This design was run with a modified .lib file in place of the original IHP SG13G2 PDK's. Gate delays, capacitances and power were changed (see the excerpt below), so these are not the results of the original IHP SG13G2. The PDK's .lef, .gds and wire RC files are unchanged.

### src/rtl/ped_request.sv
// Pedestrian push-button front end: synchronizer, debouncer, seconds prescaler and request FSM.
// Define PED_COOLDOWN_EN to compile in the post-acknowledge cooldown state and its seconds counter.
module ped_request #(
  parameter int unsigned CLK_HZ          = 24000000,
  parameter int unsigned DEBOUNCE_CYCLES = 240000,
  parameter int unsigned COOLDOWN_S      = 30
) (
  input  logic       clk,
  input  logic       rst,
  input  logic       btn_n,
  input  logic       ped_ack,
  output logic       ped_req,
  output logic       sec_tick,
  output logic       btn_level,
  output logic [7:0] press_cnt
);

  localparam int unsigned PRESC_W = (CLK_HZ > 1) ? $clog2(CLK_HZ) : 1;
  localparam int unsigned DB_W    = (DEBOUNCE_CYCLES > 1) ? $clog2(DEBOUNCE_CYCLES) : 1;
  localparam logic [PRESC_W-1:0] PRESC_LAST = PRESC_W'(CLK_HZ - 1);
  localparam logic [DB_W-1:0]    DB_LAST    = DB_W'(DEBOUNCE_CYCLES - 1);

`ifdef PED_COOLDOWN_EN
  // One extra value so the counter can actually hold COOLDOWN_S when the comparison fires.
  localparam int unsigned CD_W = (COOLDOWN_S > 0) ? $clog2(COOLDOWN_S + 1) : 1;
  localparam logic [CD_W-1:0] CD_DONE = CD_W'(COOLDOWN_S);

  typedef enum logic [1:0] {S_IDLE, S_REQ, S_COOLDOWN} state_t;
`else
  typedef enum logic {S_IDLE, S_REQ} state_t;
`endif

  state_t               state_q,       state_d;
  logic                 sync1_q,       sync1_d;
  logic                 sync2_q,       sync2_d;
  logic [DB_W-1:0]      db_cnt_q,      db_cnt_d;
  logic                 btn_level_q,   btn_level_d;
  logic                 level_prev_q,  level_prev_d;
  logic [PRESC_W-1:0]   presc_q,       presc_d;
  logic                 sec_tick_q,    sec_tick_d;
  logic [7:0]           press_cnt_q,   press_cnt_d;
`ifdef PED_COOLDOWN_EN
  logic [CD_W-1:0]      cd_cnt_q,      cd_cnt_d;
`endif

  logic press_level;
  logic press_evt;

  // NOTE: every combinational output gets a default first, so no path leaves it unassigned (no latch).
  always_comb begin
    sync1_d     = btn_n;
    sync2_d     = sync1_q;
    press_level = ~sync2_q;

    db_cnt_d    = db_cnt_q;
    btn_level_d = btn_level_q;
    if (press_level == btn_level_q) begin
      db_cnt_d = '0;
    end else if (db_cnt_q == DB_LAST) begin
      btn_level_d = press_level;
      db_cnt_d    = '0;
    end else begin
      db_cnt_d = db_cnt_q + DB_W'(1);
    end

    // Only the rising edge of the debounced level is a press; release is silent.
    level_prev_d = btn_level_q;
    press_evt    = btn_level_q & ~level_prev_q;

    presc_d    = (presc_q == PRESC_LAST) ? '0 : presc_q + PRESC_W'(1);
    sec_tick_d = (presc_d == PRESC_LAST);

    press_cnt_d = press_cnt_q;
    if (press_evt && (press_cnt_q != 8'hFF)) begin
      press_cnt_d = press_cnt_q + 8'd1;
    end
  end

  always_comb begin
    state_d = state_q;
`ifdef PED_COOLDOWN_EN
    cd_cnt_d = cd_cnt_q;
`endif
    case (state_q)
      S_IDLE: begin
        if (press_evt) state_d = S_REQ;
      end
      S_REQ: begin
        // A press landing together with the ack is already covered by this grant.
        if (ped_ack) begin
`ifdef PED_COOLDOWN_EN
          state_d  = S_COOLDOWN;
          cd_cnt_d = '0;
`else
          state_d = S_IDLE;
`endif
        end
      end
`ifdef PED_COOLDOWN_EN
      S_COOLDOWN: begin
        if (sec_tick_q) begin
          cd_cnt_d = cd_cnt_q + CD_W'(1);
          if (cd_cnt_d == CD_DONE) state_d = S_IDLE;
        end
      end
`endif
      default: state_d = S_IDLE;
    endcase
  end

  // NOTE: state registers use non-blocking assignments so every flop samples pre-edge values.
  always_ff @(posedge clk) begin
    if (rst) begin
      state_q      <= S_IDLE;
      // NOTE: synchronizer resets to 1 (button released) so a held button must still debounce after reset.
      sync1_q      <= 1'b1;
      sync2_q      <= 1'b1;
      db_cnt_q     <= '0;
      btn_level_q  <= 1'b0;
      level_prev_q <= 1'b0;
      presc_q      <= '0;
      sec_tick_q   <= 1'b0;
      press_cnt_q  <= '0;
`ifdef PED_COOLDOWN_EN
      cd_cnt_q     <= '0;
`endif
    end else begin
      state_q      <= state_d;
      sync1_q      <= sync1_d;
      sync2_q      <= sync2_d;
      db_cnt_q     <= db_cnt_d;
      btn_level_q  <= btn_level_d;
      level_prev_q <= level_prev_d;
      presc_q      <= presc_d;
      sec_tick_q   <= sec_tick_d;
      press_cnt_q  <= press_cnt_d;
`ifdef PED_COOLDOWN_EN
      cd_cnt_q     <= cd_cnt_d;
`endif
    end
  end

  assign ped_req   = (state_q == S_REQ);
  assign sec_tick  = sec_tick_q;
  assign btn_level = btn_level_q;
  assign press_cnt = press_cnt_q;

endmodule

### config.mk
export PLATFORM = ihp-sg13g2
export DESIGN_NAME = ped_request
export DESIGN_NICKNAME = d
export VERILOG_FILES = /design/src/rtl/ped_request.sv
export SDC_FILE = /design/constraint.sdc
export NUM_CORES = 1
export LEC_CHECK = 0
export ABC_AREA = 1
export BUFFER_PORTS_ARGS = -buffer_cell sg13g2_buf_4
export CAP_MARGIN = 20
export CORE_MARGIN = 20
export CORE_UTILIZATION = 40
export DETAILED_ROUTE_END_ITERATION = 12
export HOLD_SLACK_MARGIN = 0.1
export LIB_FILES = /design/modified/sg13g2_stdcell_typ_1p20V_25C.lib
export PLACE_DENSITY = 0.64
export SLEW_MARGIN = 15
export SYNTH_ARGS = -nofsm -noshare
export SYNTH_HDL_FRONTEND = slang
export SYNTH_SLANG_ARGS = --single-unit
### constraint.sdc
create_clock -name clk -period 2.7 [get_ports clk]
set_input_delay 0.135 -clock clk [delete_from_list [all_inputs] [get_ports clk]]
set_output_delay 0.135 -clock clk [all_outputs]
set_load 0.005 [all_outputs]
### ihp-sg13g2_excerpts/config.mk
# Excerpt of ihp-sg13g2/config.mk
# A value set with ?= is a default, which the design's own settings replace.
export DONT_USE_CELLS += \
sg13g2_lgcp_1 \
sg13g2_sighold \
sg13g2_slgcp_1 \
sg13g2_dfrbp_2
export CORE_MARGIN ?= 17.5
export PLACE_DENSITY ?= 0.65
export MIN_ROUTING_LAYER    ?= Metal2
export MAX_ROUTING_LAYER    ?= Metal5
### ihp-sg13g2_excerpts/tech.lef
# Excerpt of ihp-sg13g2/lef/sg13g2_tech.lef
LAYER Metal1
  TYPE ROUTING ;
  DIRECTION HORIZONTAL ;
  PITCH 0.42 ;
  WIDTH 0.16 ;
END Metal1
LAYER Metal2
  TYPE ROUTING ;
  DIRECTION VERTICAL ;
  PITCH 0.48 ;
  WIDTH 0.20 ;
END Metal2
LAYER Metal3
  TYPE ROUTING ;
  DIRECTION HORIZONTAL ;
  PITCH 0.42 ;
  WIDTH 0.20 ;
END Metal3
LAYER Metal4
  TYPE ROUTING ;
  DIRECTION VERTICAL ;
  PITCH 0.48 ;
  WIDTH 0.20 ;
END Metal4
LAYER Metal5
  TYPE ROUTING ;
  DIRECTION HORIZONTAL ;
  PITCH 0.42 ;
  WIDTH 0.20 ;
END Metal5
# Excerpt of ihp-sg13g2/lef/sg13g2_stdcell.lef
SITE CoreSite
  CLASS CORE ;
  SIZE 0.48 BY 3.78 ;
END CoreSite
### ihp-sg13g2_excerpts/setRC.tcl
# Excerpt of ihp-sg13g2/setRC.tcl
# kohm/um and pF/um, for estimates until the routed wires are extracted.
set_layer_rc -layer Metal2 -resistance 2.53519E-03 -capacitance 1.69121E-04
set_layer_rc -layer Metal3 -resistance 1.54329E-03 -capacitance 1.82832E-04
set_layer_rc -layer Metal4 -resistance 6.31424E-04 -capacitance 1.66454E-04
set_layer_rc -layer Metal5 -resistance 6.84051E-04 -capacitance 8.57431E-05
set_wire_rc -signal -resistance 2.07259E-03 -capacitance 1.73072E-04
set_wire_rc -clock -resistance 2.48603E-03 -capacitance 1.44812E-04
### ihp-sg13g2_excerpts/modified/cells.lib
/* Modified .lib (not the original IHP SG13G2 values) */
/* Excerpt of the modified library that the flow read. Cells: for some kinds of gate, the type with
   the most instances after synthesis of the first run. It also covers part of the worst setup path
   after layout of the first run. Some of that path's arcs have their delay table, with only the
   index points near the path's slews and loads. The other tables are samples, cut to their first
   index points. Other cells, attributes and tables are omitted. */
/* /design/modified/sg13g2_stdcell_typ_1p20V_25C.lib (modified) */
library (sg13g2_stdcell_typ_1p20V_25C) {
  delay_model : table_lookup;
  capacitive_load_unit (1,pf);
  leakage_power_unit : "1pW";
  time_unit : "1ns";
  voltage_unit : "1V";
  nom_voltage : 1.2;
  power_lut_template (POWER_7x7ds1) {
    variable_1 : input_transition_time;
    variable_2 : total_output_net_capacitance;
  }
  lu_table_template (TIMING_DELAY_7x7ds1) {
    variable_1 : input_net_transition;
    variable_2 : total_output_net_capacitance;
  }
  power_lut_template (passive_POWER_7x1ds1) {
    variable_1 : input_transition_time;
  }
  cell (sg13g2_a21oi_1) {
    area : 9.072;
    cell_leakage_power : 156.833;
    pin (Y) {
      direction : "output";
      function : "!((A1*A2)+B1)";
      timing () {
        related_pin : "A1";
        timing_sense : negative_unate;
        timing_type : combinational;
        cell_rise (TIMING_DELAY_7x7ds1) {
          index_1 ("0.0186, 0.0966");
          index_2 ("0.001, 0.0234");
          values ( \
            "0.0666125, 0.253758", \
            "0.10316, 0.29985" \
          );
        }
      }
    }
    pin (A1) {
      direction : "input";
      capacitance : 0.00253169;
    }
    pin (A2) {
      direction : "input";
      capacitance : 0.00256157;
    }
    pin (B1) {
      direction : "input";
      capacitance : 0.00241776;
    }
  }
  cell (sg13g2_and3_1) {
    area : 12.7008;
    cell_leakage_power : 287.458;
    pin (X) {
      direction : "output";
      function : "(A*B*C)";
      timing () {
        related_pin : "A";
        timing_sense : positive_unate;
        timing_type : combinational;
        cell_rise (TIMING_DELAY_7x7ds1) {
          index_1 ("0.0186, 0.0966");
          index_2 ("0.001, 0.0234, 0.039");
          values ( \
            "0.0800114, 0.147302, 0.186429", \
            "0.108313, 0.176058, 0.215441" \
          );
        }
      }
    }
    pin (A) {
      direction : "input";
      capacitance : 0.00245965;
    }
    pin (B) {
      direction : "input";
      capacitance : 0.00243898;
    }
    pin (C) {
      direction : "input";
      capacitance : 0.00244681;
    }
  }
  cell (sg13g2_buf_1) {
    area : 7.2576;
    cell_leakage_power : 145.618;
    pin (X) {
      direction : "output";
      function : "A";
      timing () {
        related_pin : "A";
        timing_sense : positive_unate;
        timing_type : combinational;
        cell_rise (TIMING_DELAY_7x7ds1) {
          index_1 ("0.0186, 0.0966, 0.174");
          index_2 ("0.001, 0.0234");
          values ( \
            "0.0497009, 0.115315", \
            "0.0829743, 0.149228", \
            "0.103788, 0.170779" \
          );
        }
      }
    }
    pin (A) {
      direction : "input";
      capacitance : 0.00233129;
    }
  }
  cell (sg13g2_dfrbpq_1) {
    area : 48.9888;
    cell_leakage_power : 1066.98;
    pin (Q) {
      direction : "output";
      function : "IQ";
      timing () {
        related_pin : "CLK";
        timing_sense : non_unate;
        timing_type : rising_edge;
        cell_rise (TIMING_DELAY_7x7ds1) {
          index_1 ("0.0186, 0.0966");
          index_2 ("0.001, 0.0234");
          values ( \
            "0.196953, 0.279161", \
            "0.244293, 0.327225" \
          );
        }
      }
    }
    pin (CLK) {
      direction : "input";
      capacitance : 0.00265889;
      internal_power () {
        rise_power (passive_POWER_7x1ds1) {
          index_1 ("0.0186, 0.0966");
          values ( \
            "0.0114887, 0.0110869" \
          );
        }
      }
    }
    pin (D) {
      direction : "input";
      capacitance : 0.00136284;
    }
    pin (RESET_B) {
      direction : "input";
      capacitance : 0.00488319;
    }
    ff (IQ,IQN) {
      clear : "RESET_B'";
      clocked_on : "CLK";
      next_state : "D";
    }
  }
  cell (sg13g2_inv_1) {
    area : 5.4432;
    cell_leakage_power : 103.325;
    pin (Y) {
      direction : "output";
      function : "!(A)";
      timing () {
        related_pin : "A";
        timing_sense : negative_unate;
        timing_type : combinational;
        cell_rise (TIMING_DELAY_7x7ds1) {
          index_1 ("0.0186, 0.0966, 0.174");
          index_2 ("0.001, 0.0234");
          values ( \
            "0.0322866, 0.133288", \
            "0.0625384, 0.199985", \
            "0.0776511, 0.252817" \
          );
        }
      }
      internal_power () {
        related_pin : "A";
        rise_power (POWER_7x7ds1) {
          index_1 ("0.0186, 0.0966");
          index_2 ("0.001, 0.0234");
          values ( \
            "0.00227756, 0.0029288", \
            "0.00227688, 0.00256628" \
          );
        }
      }
    }
    pin (A) {
      direction : "input";
      capacitance : 0.00249468;
    }
  }
  cell (sg13g2_nand2_1) {
    area : 7.2576;
    cell_leakage_power : 103.994;
    pin (Y) {
      direction : "output";
      function : "!(A*B)";
      timing () {
        related_pin : "A";
        timing_sense : negative_unate;
        timing_type : combinational;
        cell_fall (TIMING_DELAY_7x7ds1) {
          index_1 ("0.0186, 0.0966");
          index_2 ("0.001, 0.0234");
          values ( \
            "0.0265314, 0.109245", \
            "0.0465795, 0.145727" \
          );
        }
      }
      internal_power () {
        related_pin : "B";
        rise_power (POWER_7x7ds1) {
          index_1 ("0.0186, 0.0966");
          index_2 ("0.001, 0.0234, 0.039");
          values ( \
            "0.0035294, 0.00379634, 0.00375169", \
            "0.00325338, 0.00355004, 0.00355944" \
          );
        }
      }
    }
    pin (A) {
      direction : "input";
      capacitance : 0.00230874;
    }
    pin (B) {
      direction : "input";
      capacitance : 0.0023825;
    }
  }
  cell (sg13g2_nand2b_1) {
    area : 9.072;
    pin (Y) {
      direction : "output";
      function : "!(!A_N*B)";
      timing () {
        related_pin : "B";
        timing_sense : negative_unate;
        timing_type : combinational;
        cell_rise (TIMING_DELAY_7x7ds1) {
          index_1 ("0.0186, 0.0966");
          index_2 ("0.001, 0.0234, 0.039");
          values ( \
            "0.0230179, 0.0796287, 0.117842", \
            "0.0460585, 0.117769, 0.156931" \
          );
        }
      }
    }
    pin (A_N) {
      direction : "input";
      capacitance : 0.00179374;
    }
    pin (B) {
      direction : "input";
      capacitance : 0.0024203;
    }
  }
  cell (sg13g2_nand3_1) {
    area : 9.072;
    pin (Y) {
      direction : "output";
      function : "!(A*B*C)";
      timing () {
        related_pin : "A";
        timing_sense : negative_unate;
        timing_type : combinational;
        cell_fall (TIMING_DELAY_7x7ds1) {
          index_1 ("0.0186, 0.0966, 0.174, 0.3294");
          index_2 ("0.001, 0.0234, 0.039");
          values ( \
            "0.038658, 0.158614, 0.240509", \
            "0.0610901, 0.191031, 0.273393", \
            "0.0753572, 0.22205, 0.306041", \
            "0.0951685, 0.273862, 0.366189" \
          );
        }
      }
    }
    pin (A) {
      direction : "input";
      capacitance : 0.00230382;
    }
    pin (B) {
      direction : "input";
      capacitance : 0.00240759;
    }
    pin (C) {
      direction : "input";
      capacitance : 0.00238334;
    }
  }
  cell (sg13g2_nor2_1) {
    area : 7.2576;
    cell_leakage_power : 181.602;
    pin (Y) {
      direction : "output";
      function : "!(A+B)";
      timing () {
        related_pin : "B";
        timing_sense : negative_unate;
        timing_type : combinational;
        cell_rise (TIMING_DELAY_7x7ds1) {
          index_1 ("0.0966, 0.174, 0.3294");
          index_2 ("0.001, 0.0234");
          values ( \
            "0.0787297, 0.274304", \
            "0.0954102, 0.319206", \
            "0.118174, 0.398069" \
          );
        }
      }
    }
    pin (A) {
      direction : "input";
      capacitance : 0.00246295;
    }
    pin (B) {
      direction : "input";
      capacitance : 0.00236444;
    }
  }
  cell (sg13g2_nor2_2) {
    area : 10.8864;
    pin (Y) {
      direction : "output";
      function : "!(A+B)";
      timing () {
        related_pin : "A";
        timing_sense : negative_unate;
        timing_type : combinational;
        cell_rise (TIMING_DELAY_7x7ds1) {
          index_1 ("0.0186, 0.0966, 0.174");
          index_2 ("0.001, 0.0234");
          values ( \
            "0.0531827, 0.143374", \
            "0.0846829, 0.184812", \
            "0.100697, 0.216986" \
          );
        }
      }
    }
    pin (A) {
      direction : "input";
      capacitance : 0.00470069;
    }
    pin (B) {
      direction : "input";
      capacitance : 0.0045395;
    }
  }
  cell (sg13g2_o21ai_1) {
    area : 9.072;
    cell_leakage_power : 287.473;
    pin (Y) {
      direction : "output";
      function : "!((A1+A2)*B1)";
      timing () {
        related_pin : "A1";
        timing_sense : negative_unate;
        timing_type : combinational;
        cell_rise (TIMING_DELAY_7x7ds1) {
          index_1 ("0.0186, 0.0966");
          index_2 ("0.001, 0.0234");
          values ( \
            "0.0634994, 0.212446", \
            "0.0905809, 0.24323" \
          );
        }
      }
    }
    pin (A1) {
      direction : "input";
      capacitance : 0.00306811;
    }
    pin (A2) {
      direction : "input";
      capacitance : 0.00303995;
    }
    pin (B1) {
      direction : "input";
      capacitance : 0.00292076;
    }
  }
  cell (sg13g2_or2_1) {
    area : 9.072;
    cell_leakage_power : 191.875;
    pin (X) {
      direction : "output";
      function : "(A+B)";
      timing () {
        related_pin : "A";
        timing_sense : positive_unate;
        timing_type : combinational;
        cell_rise (TIMING_DELAY_7x7ds1) {
          index_1 ("0.0186, 0.0966");
          index_2 ("0.001, 0.0234");
          values ( \
            "0.0512937, 0.11133", \
            "0.0851127, 0.145625" \
          );
        }
      }
    }
    pin (A) {
      direction : "input";
      capacitance : 0.00224656;
    }
    pin (B) {
      direction : "input";
      capacitance : 0.00209038;
    }
  }
  cell (sg13g2_tiehi) {
    area : 7.2576;
    cell_leakage_power : 66.1954;
    pin (L_HI) {
      direction : "output";
      function : "1";
    }
  }
  cell (sg13g2_xnor2_1) {
    area : 14.5152;
    cell_leakage_power : 323.313;
    pin (Y) {
      direction : "output";
      function : "!(A^B)";
      timing () {
        related_pin : "A";
        timing_sense : non_unate;
        timing_type : combinational;
        cell_rise (TIMING_DELAY_7x7ds1) {
          index_1 ("0.0186, 0.0966");
          index_2 ("0.001, 0.0234, 0.039");
          values ( \
            "0.056028, 0.192007, 0.284637", \
            "0.0843959, 0.22514, 0.318145" \
          );
        }
      }
    }
    pin (A) {
      direction : "input";
      capacitance : 0.00421634;
    }
    pin (B) {
      direction : "input";
      capacitance : 0.00381623;
    }
  }
}
Results with the modified .lib:
* After elaboration in Yosys (flattened, before gate mapping)
Index checks and enable logic that the tools add are counted.
** Storage, ports and cells
- Memory bits (writable) :: 0
- Bits in latches :: 0
- Memories :: 0
- Input bits :: 4
- Register bits after elaboration :: 57
- ROM bits :: 0
- Output and inout bits :: 11
- Logic and storage cells :: 29
** Cells by class
- Bitwise logic cells :: 5
- Mux-type cells :: 4
- Shift-type cells :: 0
- Multiply operators :: 0
- Divide/modulo/power cells :: 0
- $lt $le $gt $ge :: 0
- Reductions and logical operators :: 3
- Equality and inequality tests :: 5
- $add $sub $neg :: 3
** Operator list (number)
- equality test 25 bit, second input constant :: 2
- adder 25 x 1 -> 25 bit, second input constant :: 1
- 2-to-1 mux 25 bit :: 1
- adder 18 x 1 -> 18 bit, second input constant :: 1
- equality test 18 bit, second input constant :: 1
- adder 8 x 1 -> 8 bit, second input constant :: 1
- != test 8 bit, second input constant :: 1
- NOT 1 bit :: 4
- OR reduction 3 bit :: 1
- 2-to-1 mux 1 bit :: 2
- case mux 1 bit (2 select lines) :: 1
- AND reduction 2 bit :: 1
- AND 1 bit :: 1
- equality test 1 bit :: 1
- logical AND 1 bit :: 1

* Logic depth before layout (Yosys ltp)
Gate-level depths: netlist of the first run.
- Depth in word-level cells :: 4
- Gate-level depth with buffers :: 15
- Depth with buffers taken out :: 14

* Least setup slack after synthesis of the first run
No wires, ideal clock.
- Kind :: flip-flop to flip-flop
- Start :: register db_cnt_q[0]
- End :: register db_cnt_q[17]
- Stages on the path, launching flop included :: 12
- Period minus slack after synthesis :: 1.476 ns
- Library setup time :: 0.154 ns
- Arrival :: 1.321 ns
- Required time :: 2.546 ns
- Path slack :: 1.224 ns
- Buffers on the path :: 0
- Path through :: dfrbpq_1 -> nand2_2 -> inv_2 -> nand3_1 -> nor2_2 -> nand4_1 -> nor2_2 -> nand4_1 -> nor2_2 -> nand4_1 -> nor2_2 -> nor2_2
** On the way
- Longest elaborated chain between the ends :: 2
- Elaborated cells on any way between the ends :: 3
- Those cells by class :: add/sub (1); eq/ne (1); reduce/logical (1)
** RTL lines
- start: declaration :: line 36 : logic [DB_W-1:0] db_cnt_q, db_cnt_d;
- start signal: assignment :: line 131 : db_cnt_q <= db_cnt_d;
- branches (longest 2 deep; another with adder 18 x 1 -> 18 bit)
Several ways; the timed one is not identified.
A chain may end at the register's enable or synchronous reset.

* Final worst setup path of the first run
- Start :: register presc_q[0]
- End :: register sec_tick_q (netlist: sec_tick)
** On the way
- Longest elaborated chain between the ends :: 3
- Elaborated cells on any way between the ends :: 4
- Those cells by class :: add/sub (1); eq/ne (2); mux (1)
** RTL lines
- start: declaration :: line 39 : logic [PRESC_W-1:0] presc_q, presc_d;
- start signal: assignment :: line 134 : presc_q <= presc_d;
- adder 25 x 1 -> 25 bit or equality test 25 bit (tied branches) :: line 70 : presc_d = (presc_q == PRESC_LAST) ? '0 : presc_q + PRESC_W'(1);
- 2-to-1 mux 25 bit * :: line 70
- equality test 25 bit * :: line 71 : sec_tick_d = (presc_d == PRESC_LAST);
- end signal: assignment :: line 135 : sec_tick_q <= sec_tick_d;
- end: declaration :: line 40 : logic sec_tick_q, sec_tick_d;
Mark *: on every way between the ends. The rest lies on a longest branch, timed or not.

* The excerpt's cells in the synthesized netlist of the first run
** Instances and area
- inv_1 :: number 83, area 451.8 um2
- nand2_1 :: number 62, area 450.0 um2
- dfrbpq_1 :: number 57, area 2792.4 um2
- nand3_1 :: number 33, area 299.4 um2
- nor2_1 :: number 30, area 217.7 um2
- nand2b_1 :: number 19, area 172.4 um2
- o21ai_1 :: number 17, area 154.2 um2
- a21oi_1 :: number 9, area 81.6 um2
- xnor2_1 :: number 7, area 101.6 um2
- nor2_2 :: number 7, area 76.2 um2
- buf_1 :: number 3, area 21.8 um2
- and3_1 :: number 2, area 25.4 um2
- or2_1 :: number 2, area 18.1 um2
- tiehi :: number 1, area 7.3 um2
- types not in the excerpt (11) :: number 44, area 457.2 um2
- all cells :: number 376, area 5327.1 um2

* Cell delays on the worst setup path of the routed design of the first run
With extracted wires. A load is pins plus wire; the timer also models wire resistance, so a delay can differ from the table's value at that load.
** Start of the path
- Kind :: flip-flop to flip-flop
- Launch clock arrival :: 0.3301 ns
** Arcs
- dfrbpq_1 :: timing arc CLK->Q, edges rise->rise, input wire delay 0.0000 ns, slew at the input 0.0306 ns, load 0.0135 pF, arc delay 0.2500 ns
- nand2_1 :: timing arc A->Y, edges rise->fall, input wire delay 0.0002 ns, slew at the input 0.0798 ns, load 0.0130 pF, arc delay 0.0932 ns
- nor2_2 :: timing arc A->Y, edges fall->rise, input wire delay 0.0000 ns, slew at the input 0.0802 ns, load 0.0191 pF, arc delay 0.1570 ns
- nand3_1 :: timing arc A->Y, edges rise->fall, input wire delay 0.0004 ns, slew at the input 0.1334 ns, load 0.0348 pF, arc delay 0.2660 ns
- nor2_1 :: timing arc B->Y, edges fall->rise, input wire delay 0.0010 ns, slew at the input 0.2678 ns, load 0.0158 pF, arc delay 0.2786 ns
- nand4_1 :: timing arc A->Y, edges rise->fall, input wire delay 0.0003 ns, slew at the input 0.2486 ns, load 0.0094 pF, arc delay 0.1723 ns
- nor2_1 :: timing arc B->Y, edges fall->rise, input wire delay 0.0001 ns, slew at the input 0.1441 ns, load 0.0089 pF, arc delay 0.1642 ns
- nand3_1 :: timing arc A->Y, edges rise->fall, input wire delay 0.0001 ns, slew at the input 0.1437 ns, load 0.0031 pF, arc delay 0.0830 ns
- nand2b_1 :: timing arc B->Y, edges fall->rise, input wire delay 0.0000 ns, slew at the input 0.0624 ns, load 0.0040 pF, arc delay 0.0447 ns
- nand2_1 :: timing arc A->Y, edges rise->fall, input wire delay 0.0000 ns, slew at the input 0.0341 ns, load 0.0030 pF, arc delay 0.0384 ns
- inv_1 :: timing arc A->Y, edges fall->rise, input wire delay 0.0000 ns, slew at the input 0.0282 ns, load 0.0071 pF, arc delay 0.0647 ns
- nand4_1 :: timing arc B->Y, edges rise->fall, input wire delay 0.0000 ns, slew at the input 0.0584 ns, load 0.0037 pF, arc delay 0.0934 ns
- inv_1 :: timing arc A->Y, edges fall->rise, input wire delay 0.0000 ns, slew at the input 0.0714 ns, load 0.0016 pF, arc delay 0.0562 ns
** At the end point
- Arrival :: 2.0940 ns
- Required time :: 2.8817 ns
- Path slack :: 0.7877 ns

Results with the modified .lib:
==> results of run 1 <==
-- layout make-up --
cell class              count  area share, %
flip-flops and latches     57          43.27
multi-input cells         230          31.57
inverters                  84          7.113
clock buffers              24          7.057
tie cells                  57          6.410
repair buffers             23          4.583
-- flip-flops by register name, indices dropped and copies added, names as in the netlist --
name and flops:
press_cnt 8, btn_level 1, db_cnt_q 18, presc_q 25, level_prev_q 1, sync2_q 1
ped_req 1, sec_tick 1, sync1_q 1
-- layer usage --
layer | vias up | wire [um] | track usage (%)
Metal5 | - | 0 | 0
Metal4 | 0 | 110 | 0.1148
Metal3 | 38 | 3466 | 8.117
Metal2 | 1010 | 4265 | 11.27
Metal1 | 1359 | - | -
-- synth_stat cells (all sizes together) --
cell and number:
inv 84, nand2 63, dfrbpq 57, nor2 37, nand3 33, nand2b 19, o21ai 17, nand4 16
nor3 10, a21oi 9, xnor2 7, nor2b 5, buf 4, nor4 4, a21o 3, and3 2
nand3b 2, or2 2, and2 1, tiehi 1
-- per-stage QoR --
stage | instance area [sq um] | instances
after global routing | 6454 | 475
after detailed placement | 5949 | 448
after global placement | 5949 | 448
final | 6454 | 475
after floorplan | 5734 | 432
after CTS | 6454 | 475
-- critical path, delay by kind of cell (launching register included) --
family | cells | cell delay (ns)
AND/OR/NAND/NOR | 10 | 1.38
flip-flops | 1 | 0.25
buffers and inverters | 2 | 0.12
-- worst paths after layout --
kind	startpoint	to	slack (ns)	depth (start not counted)
hold / removal	sync1_q	sync2_q	0.31	1
hold reg to reg	sync1_q	sync2_q	0.31	1
setup / recovery	presc_q[0]	sec_tick	0.79	12
setup reg to reg	presc_q[0]	sec_tick	0.79	12
-- kinds of logic (layout without fill, tap and decap cells) --
family / after synthesis / in the layout / share of synthesized area, %
other cells: 1 / 57 / 0.1362
simple gates: 194 / 194 / 31.20
buf+inv: 88 / 131 / 9.196
xor+xnor: 7 / 7 / 1.907
flops: 57 / 57 / 52.42
compound gates: 29 / 29 / 5.143
-- power groups by stage --
stage | Combinational (uW) | Sequential, uW | Clock (uW)
4_1_cts | 28.3 | 1190 | 839
2_1_floorplan | 17.4 | 1200 | 0
3_5_place_dp | 25.2 | 1200 | 0
3_3_place_gp | 25.5 | 1200 | 0
5_1_grt | 33.4 | 1190 | 875
6_report | 29.0 | 1190 | 814
==> metrics, run 1 <==
status=complete, but fails checks; number of synthesized register bits=57; count of endpoints failing setup in the final report=0; clock root buffer master=sg13g2_buf_4; Slew Limit Fails=0; ratio of cells with drive above 1 in the final layout=~10%; Cell Int Power=between 1500 and 2000 uW; worst hold margin=around 0.3 ns; CP endpoint kind=flip-flop; Overflow after GRT=0; Synth area leader=sg13g2_dfrbpq_1; crit path setup slack, layout=around 0.79 ns; pin count of the biggest net entering global routing=17; Layout Area Growth over Synthesis=21.15%; Max-slew headroom=88.29%; full die area=24150 sq um; mapped cell area=roughly 5300 sq um; leakage dissipation=about 0.51 uW; TAP cells=0; Max stage delay cell, worst path=sg13g2_nor2_1; number of antenna cells inserted=0; antenna violations before repair=0; WL per Instance=~17 um; hold buffer count at CTS=3; worst supply voltage drop on vdd=3.365 mV; via count=2407; number of gates resized after CTS=0; fill cell count=769; number of vias per cell=5.067; unrepaired setup endpoints after global routing=false; clock power share=between 40% and 50%; number of global-route vias before repair=about 2500; Residual DRC=0; first-pass GRT wire length=between 10000 and 15000 um; Setup Fix Bufs, Post-CTS=0; ratio of final minimum period to clock period=between 70% and 80%; Max clock buf depth=2; yosys warns=1; count of buffers inserted at the top-level ports=14; clock transition at the register clock pins on the worst setup and hold paths after CTS=0.03 ns; setup skew after layout=between 0.007 and 0.008 ns; area taken by multi-input logic gates=roughly 2000 sq um; arrival time reported for the critical path endpoint=about 2.1 ns; part of the power in registers=approximately three fifths; Die Height=155.4 um; pre-CTS setup slack=roughly 0.83 ns; sum of negative setup slack=0 ns; clock sink count=57; top achievable clock speed=522.9 MHz; Setup Crit Path Kind=flip-flop to flip-flop; first-pass iteration count of the detailed router=4; I/O pin total=15; overall fraction of global-route tracks in use=under 10%; post-route antenna net violation count=0; count of routing violations after the opening detailed-route iteration=69; Min Clock Period, post-route=1.912 ns; flip-flop and latch area=approximately 2800 sq um; part of the total power dissipated in combinational logic=1.4%; part of the Yosys area used for sequential elements=52.42%; failing checks=max-fanout violations; final wirelength=7842 um; category of the worst setup path launch point=flip-flop; Synth area leaders=sg13g2_dfrbpq_1 52%, sg13g2_inv_1 8.5%, sg13g2_nand2_1 8.4%, sg13g2_nand3_1 5.6%, sg13g2_nor2_1 4.1%; Avg Inst Size Synth=~14 sq um; horizontal extent of the die=155.4 um; standard-cell row count=29; top library cells by usage in the layout, fill and taps aside=83 x sg13g2_inv_1, 62 x sg13g2_nand2_1, 57 x sg13g2_dfrbpq_1, 57 x sg13g2_tiehi, 33 x sg13g2_nand3_1; switching portion of total power=13.02%; number of max-fanout violations in the final report=1; H-tree depth reported by CTS=4; chain of cells forming the critical path=nand2_1 -> nor2_2 -> nand3_1 -> nor2_1 -> nand4_1 -> nor2_1 -> nand3_1 -> nand2b_1 -> nand2_1 -> inv_1 -> nand4_1 -> inv_1; detailed-placement wirelength estimate=~6100 um; core region area=12630 sq um; final count of hold timing violations=0; Clk Latency, worst-skew pair=between 0.3 and 0.4 ns; post-layout utilization of the core=between 50 and 60%; data required time at the worst endpoint=between 2 and 3 ns; fin nets=474; cells after synthesis=about 380; number of buffers added by the clock tree synthesis step=17; biggest cell delay along the critical path=between 0.2 and 0.3 ns; overall power after layout=about 2000 uW; count of max-cap constraint violations=0; pin slew with the least headroom to its limit=slightly below 0.3 ns; TritonCTS clock tree=built; number of distinct library cells after synthesis=25; net switching component of the power=roughly 270 uW; most common library cell in the layout ignoring fill and taps=sg13g2_inv_1; critical path fanouts, max=7; Final GP Congestion=~0.48; power density cells=315.4 nW/um^2; type of the tightest min-delay check=flip-flop to flip-flop; proportion of netlist area held by the largest area contributor=between 50% and 60%; Starting Density=a little over two fifths
Note: power is estimated with default switching activity, not from simulation.
==> inputs of run 2 (changes only) <==
Settings changed: PLACE_DENSITY 0.64 to 0.67.
Clock period 2.7 ns to 1.75 ns, I/O delays scaled along.
Results with the modified .lib:
==> run 2 against run 1 <==
Against the previous run:
- the run still ends with max-fanout violations unresolved
- wire length is 3.4% lower
- final cell count is 2.7% higher
- design area is 1.9% higher
- utilization is 0.96 points higher
- register-to-register slack worse by 0.65 ns
- clock-buffer cell count stayed put
- flip-flop and latch count stayed put
- via count is 0.33% lower
- critical path type unchanged
- worst hold slack worse by 0.0067 ns
- largest power group unchanged
==> metrics, run 2 (synthesis results as in run 1) <==
pre-CTS setup slack=0.08867 ns (-0.7444 ns); Setup Crit Path Kind=flip-flop to flip-flop; Max clock buf depth=2 (unchanged); R2R Path End=sec_tick; overall fraction of global-route tracks in use=4.626% (-0.16 points); worst r2r src=presc_q[0]; full die area=24150 sq um (unchanged); Clk Latency, worst-skew pair=0.33 ns (about the same); cell area reported after detailed placement=6015 sq um (+1.1%); CP endpoint kind=flip-flop; crit path setup slack, layout=0.1394 ns (-0.6483 ns); largest register by flop count=presc_q; flip-flop and latch area=2792 sq um (unchanged); area taken by multi-input logic gates=2056 sq um (+0.89%); Routed Metal2 length=4065 um (-4.7%); status=complete, but fails checks; number of max-fanout violations in the final report=1 (unchanged); pin count of the biggest net entering global routing=17 (unchanged); Max-slew headroom=91.84% (+3.6 points); number of global-route vias before repair=2448 (-2.2%); count of buffers inserted at the top-level ports=14 (unchanged); Largest register FFs=25 (unchanged); CP endpoint=sec_tick; fill cell count=744 (-3.3%); most common library cell in the layout ignoring fill and taps=sg13g2_inv_1; I/O pin total=15 (unchanged); Slew Limit Fails=0 (unchanged); number of antenna cells inserted=0 (unchanged); count of max-cap constraint violations=0 (unchanged); top achievable clock speed=620.9 MHz (+19%); arrival time reported for the critical path endpoint=1.79 ns (-0.30 ns); Final GP Congestion=0.4862 (+0.48%); number of cells traversed by the worst register-to-register path=14 (+2); type of the tightest min-delay check=input pin to flip-flop; pin slew with the least headroom to its limit=0.2045 ns (-0.08903 ns); TritonCTS clock tree=built; fin nets=487 (+2.7%); via count=2399 (-0.33%); data required time at the worst endpoint=1.93 ns (-0.95 ns); count of endpoints failing setup in the final report=0 (unchanged); Die Height=155.4 um (unchanged); H-tree depth reported by CTS=4 (unchanged); first-pass GRT wire length=12790 um (-2.4%); detailed-placement wirelength estimate=5883 um (-4.0%); total non-filler cell area in the finished layout=6575 sq um (+1.9%); count of routing violations after the opening detailed-route iteration=132 (+91%); Overflow after GRT=0 (unchanged); first-pass iteration count of the detailed router=4 (unchanged); antenna violations before repair=0 (unchanged); leakage dissipation=0.5031 uW (-0.78%); Min Clock Period, post-route=1.611 ns (-0.3017 ns); ratio of final minimum period to clock period=92.03% (+21 points); worst supply voltage drop on vdd=3.586 mV (+6.6%); slack of the worst reg-to-reg path=0.14 ns (-0.65 ns); Residual DRC=0 (unchanged); post-route antenna net violation count=0 (unchanged); detailed-routed wire length on Metal4=85 um (-23%); Layout Area Growth over Synthesis=23.43%; clock sink count=57 (unchanged); TAP cells=0 (unchanged); ratio of cells with drive above 1 in the final layout=11.07% (+0.96 points); power density cells=476.5 nW/um^2 (+51%); final wirelength=7574 um (-3.4%); WL per Instance=15.52 um (-6.0%); critical path fanouts, max=5 (-2); standard-cell row count=29 (unchanged); setup skew after layout=0.005631 ns (-0.001399 ns); final count of hold timing violations=0 (unchanged); number of buffers added by the clock tree synthesis step=17 (unchanged); sum of negative setup slack=0 ns (unchanged); Starting Density=42.18% (unchanged); unrepaired setup endpoints after global routing=false; top sig layer=Metal4; failing checks=max-fanout violations; launching instance or port of the critical path=presc_q[0]; category of the worst setup path launch point=flip-flop; top library cells by usage in the layout, fill and taps aside=82 x sg13g2_inv_1, 61 x sg13g2_nand2_1, 57 x sg13g2_dfrbpq_1, 57 x sg13g2_tiehi, 33 x sg13g2_nand3_1; core region area=12630 sq um (unchanged); number of vias per cell=4.916 (-3.0%); Metal3 layer wire length in the routed design=3423 um (-1.2%); horizontal extent of the die=155.4 um (unchanged); clock root buffer master=sg13g2_buf_4; clock transition at the register clock pins on the worst setup and hold paths after CTS=0.03 ns (about the same)
run 2: cell types whose count changed in the layout (fill, tap and decap cells not counted), sizes merged:
cell  delta
buf     +13
run 2: repair_timing:
action                     in CTS  in global routing
hold endpoints to repair        8                  0
setup buffers                   0                  4
hold buffers                    3                  0
gates resized for setup         0                  5
setup endpoints to repair       0                  5
run 2: final cells by class:
class | instances | share of cell area [%]
repair buffers | 36 | 6.043
multi-input cells | 230 | 31.26
tie cells | 57 | 6.291
clock buffers | 24 | 6.926
flip-flops and latches | 57 | 42.47
inverters | 84 | 7.009
run 2: critical path, cell delays in order, from the launching register on:
cell,delay (ns)
sg13g2_dfrbpq_1,0.26
sg13g2_nand2_2,0.07
sg13g2_nor2_2,0.12
sg13g2_nand3_1,0.10
sg13g2_buf_4,0.10
sg13g2_buf_1,0.09
sg13g2_xnor2_1,0.10
sg13g2_nand2_1,0.06
sg13g2_nor2_1,0.10
sg13g2_nand3_1,0.10
sg13g2_nor2_1,0.11
sg13g2_nand3_1,0.07
sg13g2_inv_1,0.06
sg13g2_nand4_1,0.07
sg13g2_inv_1,0.05
run 2: worst min path at each step:
stage	startpoint	cells past startpoint	slack [ns]	to
2_1_floorplan	rst	1	0.16	presc_q[0]
3_3_place_gp	btn_n	2	0.25	sync1_q
3_5_place_dp	btn_n	2	0.26	sync1_q
4_1_cts	btn_n	3	0.28	sync1_q
5_1_grt	btn_n	3	0.29	sync1_q
6_report	btn_n	3	0.30	sync1_q
run 2: power by group:
part	switching, uW	internal [uW]
clock network	370	878
registers	2.61	1840
logic	28.7	16.7
run 2: through the flow:
stage,total power (uW),util (%),hold slack (ns),cells
after floorplan,1883,-,0.1567,432
after detailed placement,1897,47.63,0.2554,457
after global placement,1896,47.63,0.2512,457
after CTS,3163,51.62,0.2822,484
after global routing,3229,52.07,0.2882,488
final,3133,52.07,0.3014,488
run 2: per-layer routing:
metal	GRT usage (%)	up-vias
Metal5	0	-
Metal4	0	0
Metal3	7.912	23
Metal2	10.93	992
Metal1	-	1384
